==> src/rtl/z80_bus_pkg.sv <==
// Shared Z80 bus types: master/slave bus structs, machine-cycle state enum, bus widths.
// Latency: n/a (types only).
// Backpressure: n/a (types only).
package z80_bus_pkg;

   localparam int Z80_ADDR_W = 16;
   localparam int Z80_DATA_W = 8;

   // Fields driven by the bus master towards all slaves
   typedef struct packed {
      logic [Z80_ADDR_W-1:0] addr;
      logic [Z80_DATA_W-1:0] dmaster;
      logic                  mreq_n;
      logic                  iorq_n;
      logic                  rd_n;
      logic                  wr_n;
   } Z80MasterBus;

   // Fields returned by the selected slave; mwait = 0 requests a wait state
   typedef struct packed {
      logic [Z80_DATA_W-1:0] dslave;
      logic                  mwait;
   } Z80SlaveBus;

   typedef enum logic [2:0] {
      IDLE,
      T1,
      T2,
      TW,
      T3
   } z80_mcycle_e;

endpackage

==> src/rtl/z80_wait_timer.sv <==
// Wait-state timer: counts consecutive TW cycles and flags the terminal count.
// Latency: tc is registered-count based, valid in the same cycle as the count.
// Backpressure: none; clr has priority over inc.
module z80_wait_timer #(
   parameter int unsigned TIMEOUT_CYCLES = 255
) (
   input  logic clk,
   input  logic rst_n,
   input  logic clr,
   input  logic inc,
   output logic tc
);

   logic [15:0] cnt_q;
   logic [15:0] cnt_d;

   // Clear while in T2 so the first TW sees zero; count one per TW cycle
   always_comb begin
      cnt_d = cnt_q;
      if (clr) begin
         cnt_d = 16'h0000;
      end else if (inc) begin
         cnt_d = cnt_q + 16'd1;
      end
   end

   // Counter register
   always_ff @(posedge clk or negedge rst_n) begin
      if (!rst_n) begin
         cnt_q <= 16'h0000;
      end else begin
         cnt_q <= cnt_d;
      end
   end

   // Count holds the number of completed TW cycles, so the last allowed TW sees TIMEOUT_CYCLES-1
   assign tc = (cnt_q == 16'(TIMEOUT_CYCLES - 1));

endmodule

==> src/rtl/z80_bus_master.sv <==
// Z80 bus master: single-beat host request -> memory or I/O machine cycle (optional TW timeout: Z80_BUS_MASTER_TIMEOUT_EN).
// Latency: accept at edge N, T1..T3 in N+1..N+3, rsp_valid in N+4; each TW adds one cycle.
// Backpressure: req_ready only in IDLE; rsp_valid is a one-cycle pulse and cannot be stalled.
module z80_bus_master
   import z80_bus_pkg::*;
#(
   parameter int unsigned TIMEOUT_CYCLES = 255
) (
   input  logic                  clk,
   input  logic                  rst_n,
   input  logic                  req_valid,
   output logic                  req_ready,
   input  logic                  req_write,
   input  logic                  req_io,
   input  logic [Z80_ADDR_W-1:0] req_addr,
   input  logic [Z80_DATA_W-1:0] req_wdata,
   output logic                  rsp_valid,
   output logic [Z80_DATA_W-1:0] rsp_rdata,
   output logic                  rsp_err,
   output logic                  ena,
   output Z80MasterBus           obus,
   input  Z80SlaveBus            ibus
);

   if (TIMEOUT_CYCLES < 1 || TIMEOUT_CYCLES > 65535) begin : g_bad_timeout
      $error("TIMEOUT_CYCLES must be in 1..65535");
   end

   z80_mcycle_e           state_q, state_d;
   logic [Z80_ADDR_W-1:0] addr_q, addr_d;
   logic [Z80_DATA_W-1:0] dmaster_q, dmaster_d;
   logic [Z80_DATA_W-1:0] wdata_q, wdata_d;
   logic [Z80_DATA_W-1:0] rsp_rdata_q, rsp_rdata_d;
   logic                  mreq_n_q, mreq_n_d;
   logic                  iorq_n_q, iorq_n_d;
   logic                  rd_n_q, rd_n_d;
   logic                  wr_n_q, wr_n_d;
   logic                  ena_q, ena_d;
   logic                  write_q, write_d;
   logic                  err_q, err_d;
   logic                  rsp_valid_q, rsp_valid_d;
   logic                  rsp_err_q, rsp_err_d;
   logic                  timeout_hit;

`ifdef Z80_BUS_MASTER_TIMEOUT_EN
   z80_wait_timer #(
      .TIMEOUT_CYCLES(TIMEOUT_CYCLES)
   ) u_wait_timer (
      .clk   (clk),
      .rst_n (rst_n),
      .clr   (state_q == T2),
      .inc   (state_q == TW),
      .tc    (timeout_hit)
   );
`else
   assign timeout_hit = 1'b0;
`endif

   // Ready is gated by the reset pin so it reads 0 for the whole reset assertion
   assign req_ready = rst_n && (state_q == IDLE);

   // Next-state and next-output logic; all bus outputs come straight from flops
   always_comb begin
      state_d     = state_q;
      addr_d      = addr_q;
      dmaster_d   = dmaster_q;
      wdata_d     = wdata_q;
      rsp_rdata_d = rsp_rdata_q;
      mreq_n_d    = mreq_n_q;
      iorq_n_d    = iorq_n_q;
      rd_n_d      = rd_n_q;
      wr_n_d      = wr_n_q;
      ena_d       = ena_q;
      write_d     = write_q;
      err_d       = err_q;
      rsp_valid_d = 1'b0;
      rsp_err_d   = rsp_err_q;
      case (state_q)
         IDLE: begin
            if (req_valid && req_ready) begin
               state_d  = T1;
               addr_d   = req_addr;
               wdata_d  = req_wdata;
               write_d  = req_write;
               err_d    = 1'b0;
               mreq_n_d = req_io;
               iorq_n_d = !req_io;
               rd_n_d   = req_write;
               ena_d    = 1'b1;
               if (!req_write) begin
                  dmaster_d = '0;
               end
            end
         end
         T1: begin
            state_d = T2;
            if (write_q) begin
               dmaster_d = wdata_q;
               wr_n_d    = 1'b0;
            end
         end
         T2: begin
            state_d = ibus.mwait ? T3 : TW;
         end
         TW: begin
            if (ibus.mwait) begin
               state_d = T3;
            end else if (timeout_hit) begin
               state_d = T3;
               err_d   = 1'b1;
            end
         end
         T3: begin
            state_d     = IDLE;
            mreq_n_d    = 1'b1;
            iorq_n_d    = 1'b1;
            rd_n_d      = 1'b1;
            wr_n_d      = 1'b1;
            ena_d       = 1'b0;
            rsp_valid_d = 1'b1;
            rsp_err_d   = err_q;
            rsp_rdata_d = (write_q || err_q) ? '0 : ibus.dslave;
         end
         default: begin
            state_d = IDLE;
         end
      endcase
   end

   // State and output registers; reset returns strobes high and drops any cycle in flight
   always_ff @(posedge clk or negedge rst_n) begin
      if (!rst_n) begin
         state_q     <= IDLE;
         addr_q      <= '0;
         dmaster_q   <= '0;
         wdata_q     <= '0;
         rsp_rdata_q <= '0;
         mreq_n_q    <= 1'b1;
         iorq_n_q    <= 1'b1;
         rd_n_q      <= 1'b1;
         wr_n_q      <= 1'b1;
         ena_q       <= 1'b0;
         write_q     <= 1'b0;
         err_q       <= 1'b0;
         rsp_valid_q <= 1'b0;
         rsp_err_q   <= 1'b0;
      end else begin
         state_q     <= state_d;
         addr_q      <= addr_d;
         dmaster_q   <= dmaster_d;
         wdata_q     <= wdata_d;
         rsp_rdata_q <= rsp_rdata_d;
         mreq_n_q    <= mreq_n_d;
         iorq_n_q    <= iorq_n_d;
         rd_n_q      <= rd_n_d;
         wr_n_q      <= wr_n_d;
         ena_q       <= ena_d;
         write_q     <= write_d;
         err_q       <= err_d;
         rsp_valid_q <= rsp_valid_d;
         rsp_err_q   <= rsp_err_d;
      end
   end

   assign obus.addr    = addr_q;
   assign obus.dmaster = dmaster_q;
   assign obus.mreq_n  = mreq_n_q;
   assign obus.iorq_n  = iorq_n_q;
   assign obus.rd_n    = rd_n_q;
   assign obus.wr_n    = wr_n_q;
   assign ena          = ena_q;
   assign rsp_valid    = rsp_valid_q;
   assign rsp_rdata    = rsp_rdata_q;
   assign rsp_err      = rsp_err_q;

endmodule

==> config.mk <==
export PLATFORM = ihp-sg13g2
export DESIGN_NAME = z80_bus_master
export DESIGN_NICKNAME = d
export VERILOG_FILES = /design/src/rtl/z80_bus_pkg.sv /design/src/rtl/z80_wait_timer.sv /design/src/rtl/z80_bus_master.sv
export SDC_FILE = /design/constraint.sdc
export NUM_CORES = 1
export LEC_CHECK = 0
export CORE_UTILIZATION = 50
export DETAILED_ROUTE_END_ITERATION = 10
export DONT_BUFFER_PORTS = 1
export PLACE_DENSITY = 0.79
export SLEW_MARGIN = 20
export SYNTH_ARGS = -nofsm -noshare
export SYNTH_HDL_FRONTEND = slang
export SYNTH_SLANG_ARGS = --single-unit
==> constraint.sdc <==
create_clock -name clk -period 1.05 [get_ports clk]
set_input_delay 0.105 -clock clk [delete_from_list [all_inputs] [get_ports clk]]
set_output_delay 0.105 -clock clk [all_outputs]
set_load 0.05 [all_outputs]
==> impl_results.md, run 1 <==
- Final setup fails: 0
- Port buffer count: 0
- Main synth FF type: dfrbpq_1
- Max Clock Freq: ~1000 MHz
- Unique cell type count in the Yosys netlist: 22
- Final Hold Vio Count: 0
- First-pass GRT wire length: 10300 µm
- Stages on worst setup path: 5
- CP cell instances: nor2b_1 -> nand3_1 -> buf_2 -> buf_2 -> mux2_1
- Post-layout net count: 258
- Final ANT Viol Nets: 0
- Worst Path Arrival: between 1000 and 1500 ps
- Drt via density: 6.00
- Setup crit start: state_q[0]
- Slowest-stage cell, CP: dfrbpq_1
- Buf+Inv Stages, Crit Path: 2
- Post-Route WL: 7180 µm
- Worst-Skew Late Latency: 230 ps
- Yosys top cell by area: dfrbpq_1
- Status: finished with violations
- Well Taps: 0
- Crit start category: register
- Crit path top cell by count: buf_2
- Mapped Area: 0.00379 mm²
- Initial antenna violation count: 0
- Ranking of synthesized cells by area: dfrbpq_1 (65%), mux2_1 (16%), o21ai_1 (5.0%), nand3_1 (2.2%), nor2b_1 (2.2%)
- FF/Latch Area: 0.00245 mm²
- Post-Syn Area per Cell: 23.0 µm²
- CP Max Fanout: 8
- Peak supply drop: 0.00960 V
- Reg2Reg Launch Point: state_q[0]
- Hpwl dp: 5020 µm
- Synth top area share: between 60 and 70%
- CP Data Required Time: 1160 ps
- Pwr dens: 1600 mW/mm²
- WS Path Type: register to register
- Vias in the first global route: 1402
- Core ar.: 0.00719 mm²
- Worst reg2reg setup slack: between 60 and 70 ps
- Final Skew: 2.83 ps
- Worst r2r path cells: 5
- CP endpoint: addr_q[5]
- Vias: between 1000 and 1500
- Clock sink total: 50
- N_diodes: 0
- Clock tree buffer depth: 2
- Initial Utilization: 52.7%
- GRT overflow: 0
- DRT iter0 DRCs: 49
- Worst hold path type: primary input to register
- H-tree Lvls: 3
- Post-route insts no fill: ~220
- Pre-antenna DRT Iters: 4
- Leading cell type in the layout, fill and taps excluded: dfrbpq_1
- Max-slew headroom: 89.4%
- Most frequent cells in the layout: dfrbpq_1 (49), mux2_1 (33), dlygate4sd3_1 (32), o21ai_1 (21), buf_1 (17)
- Hold_ws: 20.7 ps
- TritonCTS buffer count: 9
- Total GRT Usage: 6.60%
- DRC Markers: 0
- Routability cong.: 0.555
- Worst Hold Launch: ibus[0]
- Cell row count: 22
- Worst-path clk slew: 50 ps
- Yosys reg bits: 50
- Pin count of the biggest net entering global routing: 53
- Max_cap viols: 0
- Post-synthesis cell count: 165
- Die ar.: around 0.015 mm²
- P_leak: 198 nW
- Dpl cells: 175
- Critical path capture point type: register
- Share of layout cells above drive strength 1: between 8 and 9%
- Crit path largest cell delay: about 220 ps
- Die X: roughly 120 µm
- CP delay by family, top: buffers and inverters
- DR WL/cell: ~32 µm
- Yosys warns: 1
- Failing checks: fanout limit
- Slew Limit Fails: 0
- FF-to-FF End: addr_q[5]
- Worst Tran Pin Value: 266 ps
- Area of the multi-input gates: 0.00116 mm²
- Register area share after synthesis: 64.7%
- Filler cell count: 330
- Final worst path period share: approximately 94%
- Post-route setup TNS: 0 ps
- Syn nets: 203
- Max-fanout violation count: 1
- IO Count: 78
- CTS tree: done
- Post-route minimum period: about 990 ps
- CTS root buf: buf_4
- Height of the die: 122 µm
- P&R area growth vs syn: 20.8%
repair_timing:
item	CTS	global route
endpoints found under the setup margin	0	1
resized for setup	0	1
hold buffers	23	10
endpoints found under the hold margin	24	16
setup buffers	0	1
worst min-delay path by stage:
stage	end	slack (ps)	depth (start not counted)
floorplan	mreq_n_q	190	1
CTS	addr_q[13]	-10	0
finish	state_q[0]	20	2
detailed placement	mreq_n_q	190	1
global placement	mreq_n_q	190	1
global route	state_q[0]	20	2
metrics by stage:
step / worst slack (ps) / utilization [%] / instance area (µm²) / power, mW
after CTS: 65.5 / 60.9 / 4370 / 7.25
final: 60.7 / 63.7 / 4580 / 7.30
after global routing: -9.95 / 63.7 / 4580 / 7.59
after floorplan: 107 / - / 3790 / 6.09
after detailed placement: 88.7 / 53.4 / 3840 / 6.47
after global placement: 132 / 53.4 / 3840 / 6.38
Yosys cell counts, types with 2 or more instances:
| library cell | instances |
|---|---|
| buf_1 | 8 |
| nor2b_1 | 9 |
| dfrbpq_1 | 50 |
| inv_1 | 8 |
| nand3_1 | 9 |
| buf_8 | 2 |
| mux2_1 | 33 |
| or2_1 | 2 |
| nand2_1 | 4 |
| o21ai_1 | 21 |
| nand2b_1 | 3 |
| a21oi_1 | 2 |
| nor2_1 | 5 |
logic make-up after synthesis:
family	after synthesis	synth area share [%]
flip-flops	50	64.7
AO/OA/AOI/OAI	25	6.13
other	1	0.192
AND/OR/NAND/NOR	36	8.67
multiplexers	33	15.8
buffers and inverters	20	4.55
final cells by class:
| type | instances | area share (%) |
|---|---|---|
| sequential | 50 | 53.6 |
| multi-input combinational | 94 | 25.3 |
| clock buffer | 9 | 2.85 |
| tie | 1 | 0.159 |
| clock inverter | 6 | 0.714 |
| inverter | 8 | 0.952 |
| timing repair buffer | 56 | 16.4 |
report_power, final:
group	internal, mW	switching (mW)
Sequential	3.81	1.17
Combinational	0.692	0.894
Clock	0.333	0.404
worst reg2reg max path, stage delays in order, from the launching register on:
cell and delay, ps:
dfrbpq_1 220, nor2b_1 100, nand3_1 120, buf_2 130, buf_2 140, mux2_1 160
metal layers:
| layer | part of all wire [%] | GRT usage (%) | wire length (µm) |
|---|---|---|---|
| Metal2 | 54 | 16.7 | 3900 |
| Metal3 | 44 | 10.4 | 3170 |
| Metal4 | 1.5 | 0 | 110 |
| Metal5 | 0 | 0 | 0 |
state kept, by name (all words and copies together) (netlist names):
name	cells
wdata_q	8
ena	1
iorq_n_q	1
rd_n_q	1
state_q	3
dmaster_q	8
rsp_valid	1
write_q	1
addr_q	16
wr_n_q	1
mreq_n_q	1
rsp_rdata	8
Power figures use the tool's default switching activity.
==> run 2: changes to the inputs <==
- CELL_PAD_IN_SITES_DETAIL_PLACEMENT: unset -> 1
- CELL_PAD_IN_SITES_GLOBAL_PLACEMENT: unset -> 1
- CORE_UTILIZATION: 50 -> 49
- PLACE_DENSITY: 0.79 -> 0.91
==> run 2 against run 1 <==
  * The run ends with hold timing unresolved
  * Die area increased by 1.5%
  * Sequential power about the same
  * Count of clock-buffer cells in the layout unchanged
  * Largest power group unchanged
  * Hold slack got worse by 45 ps
  * Routed wire length increased by 7.7%
  * Via count decreased by 0.45%
  * Core utilization decreased by 2.1 points
  * Power about the same
  * Setup slack improved by 31 ps
  * Clock skew increased by 2.2 ps
==> impl_results.md, run 2 (synthesis results as in run 1) <==
- Int Pwr: 4.82 mW (was 4.83 mW)
- Final setup fails: 0 (unchanged)
- Pwr dens: 1630 mW/mm² (was 1600 mW/mm²)
- Cell row count: 22 (unchanged)
- DRT iter0 DRCs: 66 (was 49)
- NetSw: 2.47 mW (was 2.46 mW)
- DRC Markers: 0 (unchanged)
- Worst-Skew Late Latency: 230 ps (about the same)
- Largest register by flop count: addr_q (unchanged)
- CTS tree: done (unchanged)
- Drt via density: 6.17 (was 6.00)
- Initial Utilization: 52.1% (was 52.7%)
- Crit start category: register (unchanged)
- Max-slew headroom: 89.7% (was 89.4%)
- Metal3 wire len: 3210 µm (was 3170 µm)
- Well Taps: 0 (unchanged)
- H-tree Lvls: 3 (unchanged)
- DR WL/cell: 35.6 µm (was 32.0 µm)
- Logic pwr share: 21.5% (was 21.7%)
- Metal4 Routed Length: 40 µm (was 110 µm)
- Final worst path period share: 91.3% (was 94.2%)
- Metal2 WL: 4470 µm (was 3900 µm)
- Final ANT Viol Nets: 0 (unchanged)
- Sw frac: 33.9% (was 33.8%)
- Slew Limit Fails: 0 (unchanged)
- Fin util: 61.6% (was 63.7%)
- Initial antenna violation count: 0 (unchanged)
- CTS root buf: buf_4 (unchanged)
- Vias: 1338 (was 1344)
- Die X: 123 µm (was 122 µm)
- P&R area growth vs syn: 18.1% (was 20.8%)
- Core ar.: 0.00726 mm² (was 0.00719 mm²)
- Peak supply drop: 0.00993 V (was 0.00960 V)
- CP Max Fanout: 8 (unchanged)
- Worst Path Arrival: 1070 ps (was 1100 ps)
- Height of the die: 123 µm (was 122 µm)
- Clock share of power: 10.0% (was 10.1%)
- Pin count of the biggest net entering global routing: 54 (was 53)
- Max Used Layer: Metal4 (unchanged)
- DP Area: 0.00382 mm² (was 0.00384 mm²)
- Reg power frac: 68.5% (was 68.2%)
- Max_cap viols: 0 (unchanged)
- Leading cell type in the layout, fill and taps excluded: dfrbpq_1 (unchanged)
- Fin area: 0.00447 mm² (was 0.00458 mm²)
- First-pass GRT wire length: 11100 µm (was 10300 µm)
- N_diodes: 0 (unchanged)
- P_leak: 188 nW (was 198 nW)
- Worst-path clk slew: 50 ps (about the same)
- Routability cong.: 0.589 (was 0.555)
- RSZ-0062 raised after global routing: no
- Post-Route WL: 7730 µm (was 7180 µm)
- Max reg flops: 16 (unchanged)
- Max Clock Freq: 1040 MHz (was 1010 MHz)
- Post-route minimum period: 958 ps (was 989 ps)
- Max-fanout violation count: 0 (was 1)
- Most frequent cells in the layout: dfrbpq_1 (48), mux2_1 (33), dlygate4sd3_1 (29), o21ai_1 (21), inv_1 (14) (was dfrbpq_1 (49), mux2_1 (33), dlygate4sd3_1 (32), o21ai_1 (21), buf_1 (17))
- Vias in the first global route: 1408 (was 1402)
- Status: finished with violations (unchanged)
- Pre-antenna DRT Iters: 4 (unchanged)
- Final Skew: 5.02 ps (was 2.83 ps)
- Clock sink total: 50 (unchanged)
- Port buffer count: 0 (unchanged)
- Worst Tran Pin Value: 258 ps (was 266 ps)
- TritonCTS buffer count: 9 (unchanged)
- WS Path Type: register to register (unchanged)
- Failing checks: hold timing (was fanout limit)
- Die ar.: 0.0151 mm² (was 0.0149 mm²)
- CP Data Required Time: 1160 ps (about the same)
- Post-layout net count: 251 (was 258)
- GRT overflow: 0 (unchanged)
- Final Hold Vio Count: 24 (was 0)
- Hpwl dp: 5500 µm (was 5020 µm)
- Share of layout cells above drive strength 1: 9.68% (was 8.48%)
- Worst hold path type: primary input to async pin (was primary input to register)
- Critical path capture point type: register (unchanged)
- Hold_ws: -24.7 ps (was 20.7 ps)
- IO Count: 78 (unchanged)
- Total GRT Usage: 6.81% (was 6.60%)
- Clock tree buffer depth: 2 (unchanged)
run 2: path summary, 6_finish.rpt:
path,start,to,slack [ps],cells after the start
worst max-delay path,state_q[0],wdata_q[4],90,5
max in group asynchronous,rst_n,rsp_valid,1030,0
worst min-delay path,rst_n,addr_q[4],-20,0
worst max register to register,state_q[0],wdata_q[4],90,5
worst min register to register,wdata_q[2],dmaster_q[2],300,2
min in group clk,req_valid,rd_n_q,70,3
run 2: what timing repair did:
| item | in CTS | in global routing |
|---|---|---|
| setup endpoints to repair | 6 | 40 |
| gates resized for setup | 0 | 8 |
| cloned | 0 | 0 |
| endpoints found under the hold margin | 49 | 63 |
| pin swaps | 1 | 1 |
| setup buffers | 1 | 0 |
| hold buffers | 17 | 12 |
run 2: per-layer routing:
metal | GRT usage, % | vias to the layer above
Metal3 | 9.86 | 8
Metal2 | 18.5 | 632
Metal4 | 0 | 0
Metal5 | 0 | -
Metal1 | - | 698
run 2: cell type report:
class,instances,area (µm²)
clock buffers,9,131
clock inverters,6,32.7
fillers,425,2790
inverters,8,43.5
multi-input cells,94,1160
flip-flops and latches,50,2450
tie cells,1,7.26
repair buffers,49,642
run 2: power groups by stage:
| stage | registers, mW | logic, mW | clock network [mW] |
|---|---|---|---|
| floorplan | 5.07 | 1.02 | 0 |
| global placement | 4.98 | 1.40 | 0 |
| detailed placement | 5.02 | 1.48 | 0 |
| CTS | 5.00 | 1.52 | 0.752 |
| global route | 5.08 | 1.70 | 0.833 |
| finish | 5.00 | 1.57 | 0.730 |
run 2: critical path, stage by stage (launching register included):
cell,delay (ps)
dfrbpq_1,230
nor2b_2,80
nand3_1,110
buf_4,120
buf_2,140
mux2_1,160
run 2: through the flow:
stage | TNS (ps) | instances | power, mW | worst slack [ps]
5_1_grt | 0 | 217 | 7.61 | 27.0
2_1_floorplan | 0 | 165 | 6.09 | 107
3_5_place_dp | -1.38 | 173 | 6.50 | -1.38
3_3_place_gp | 0 | 173 | 6.38 | 126
4_1_cts | 0 | 206 | 7.27 | 8.93
6_report | 0 | 217 | 7.29 | 91.7
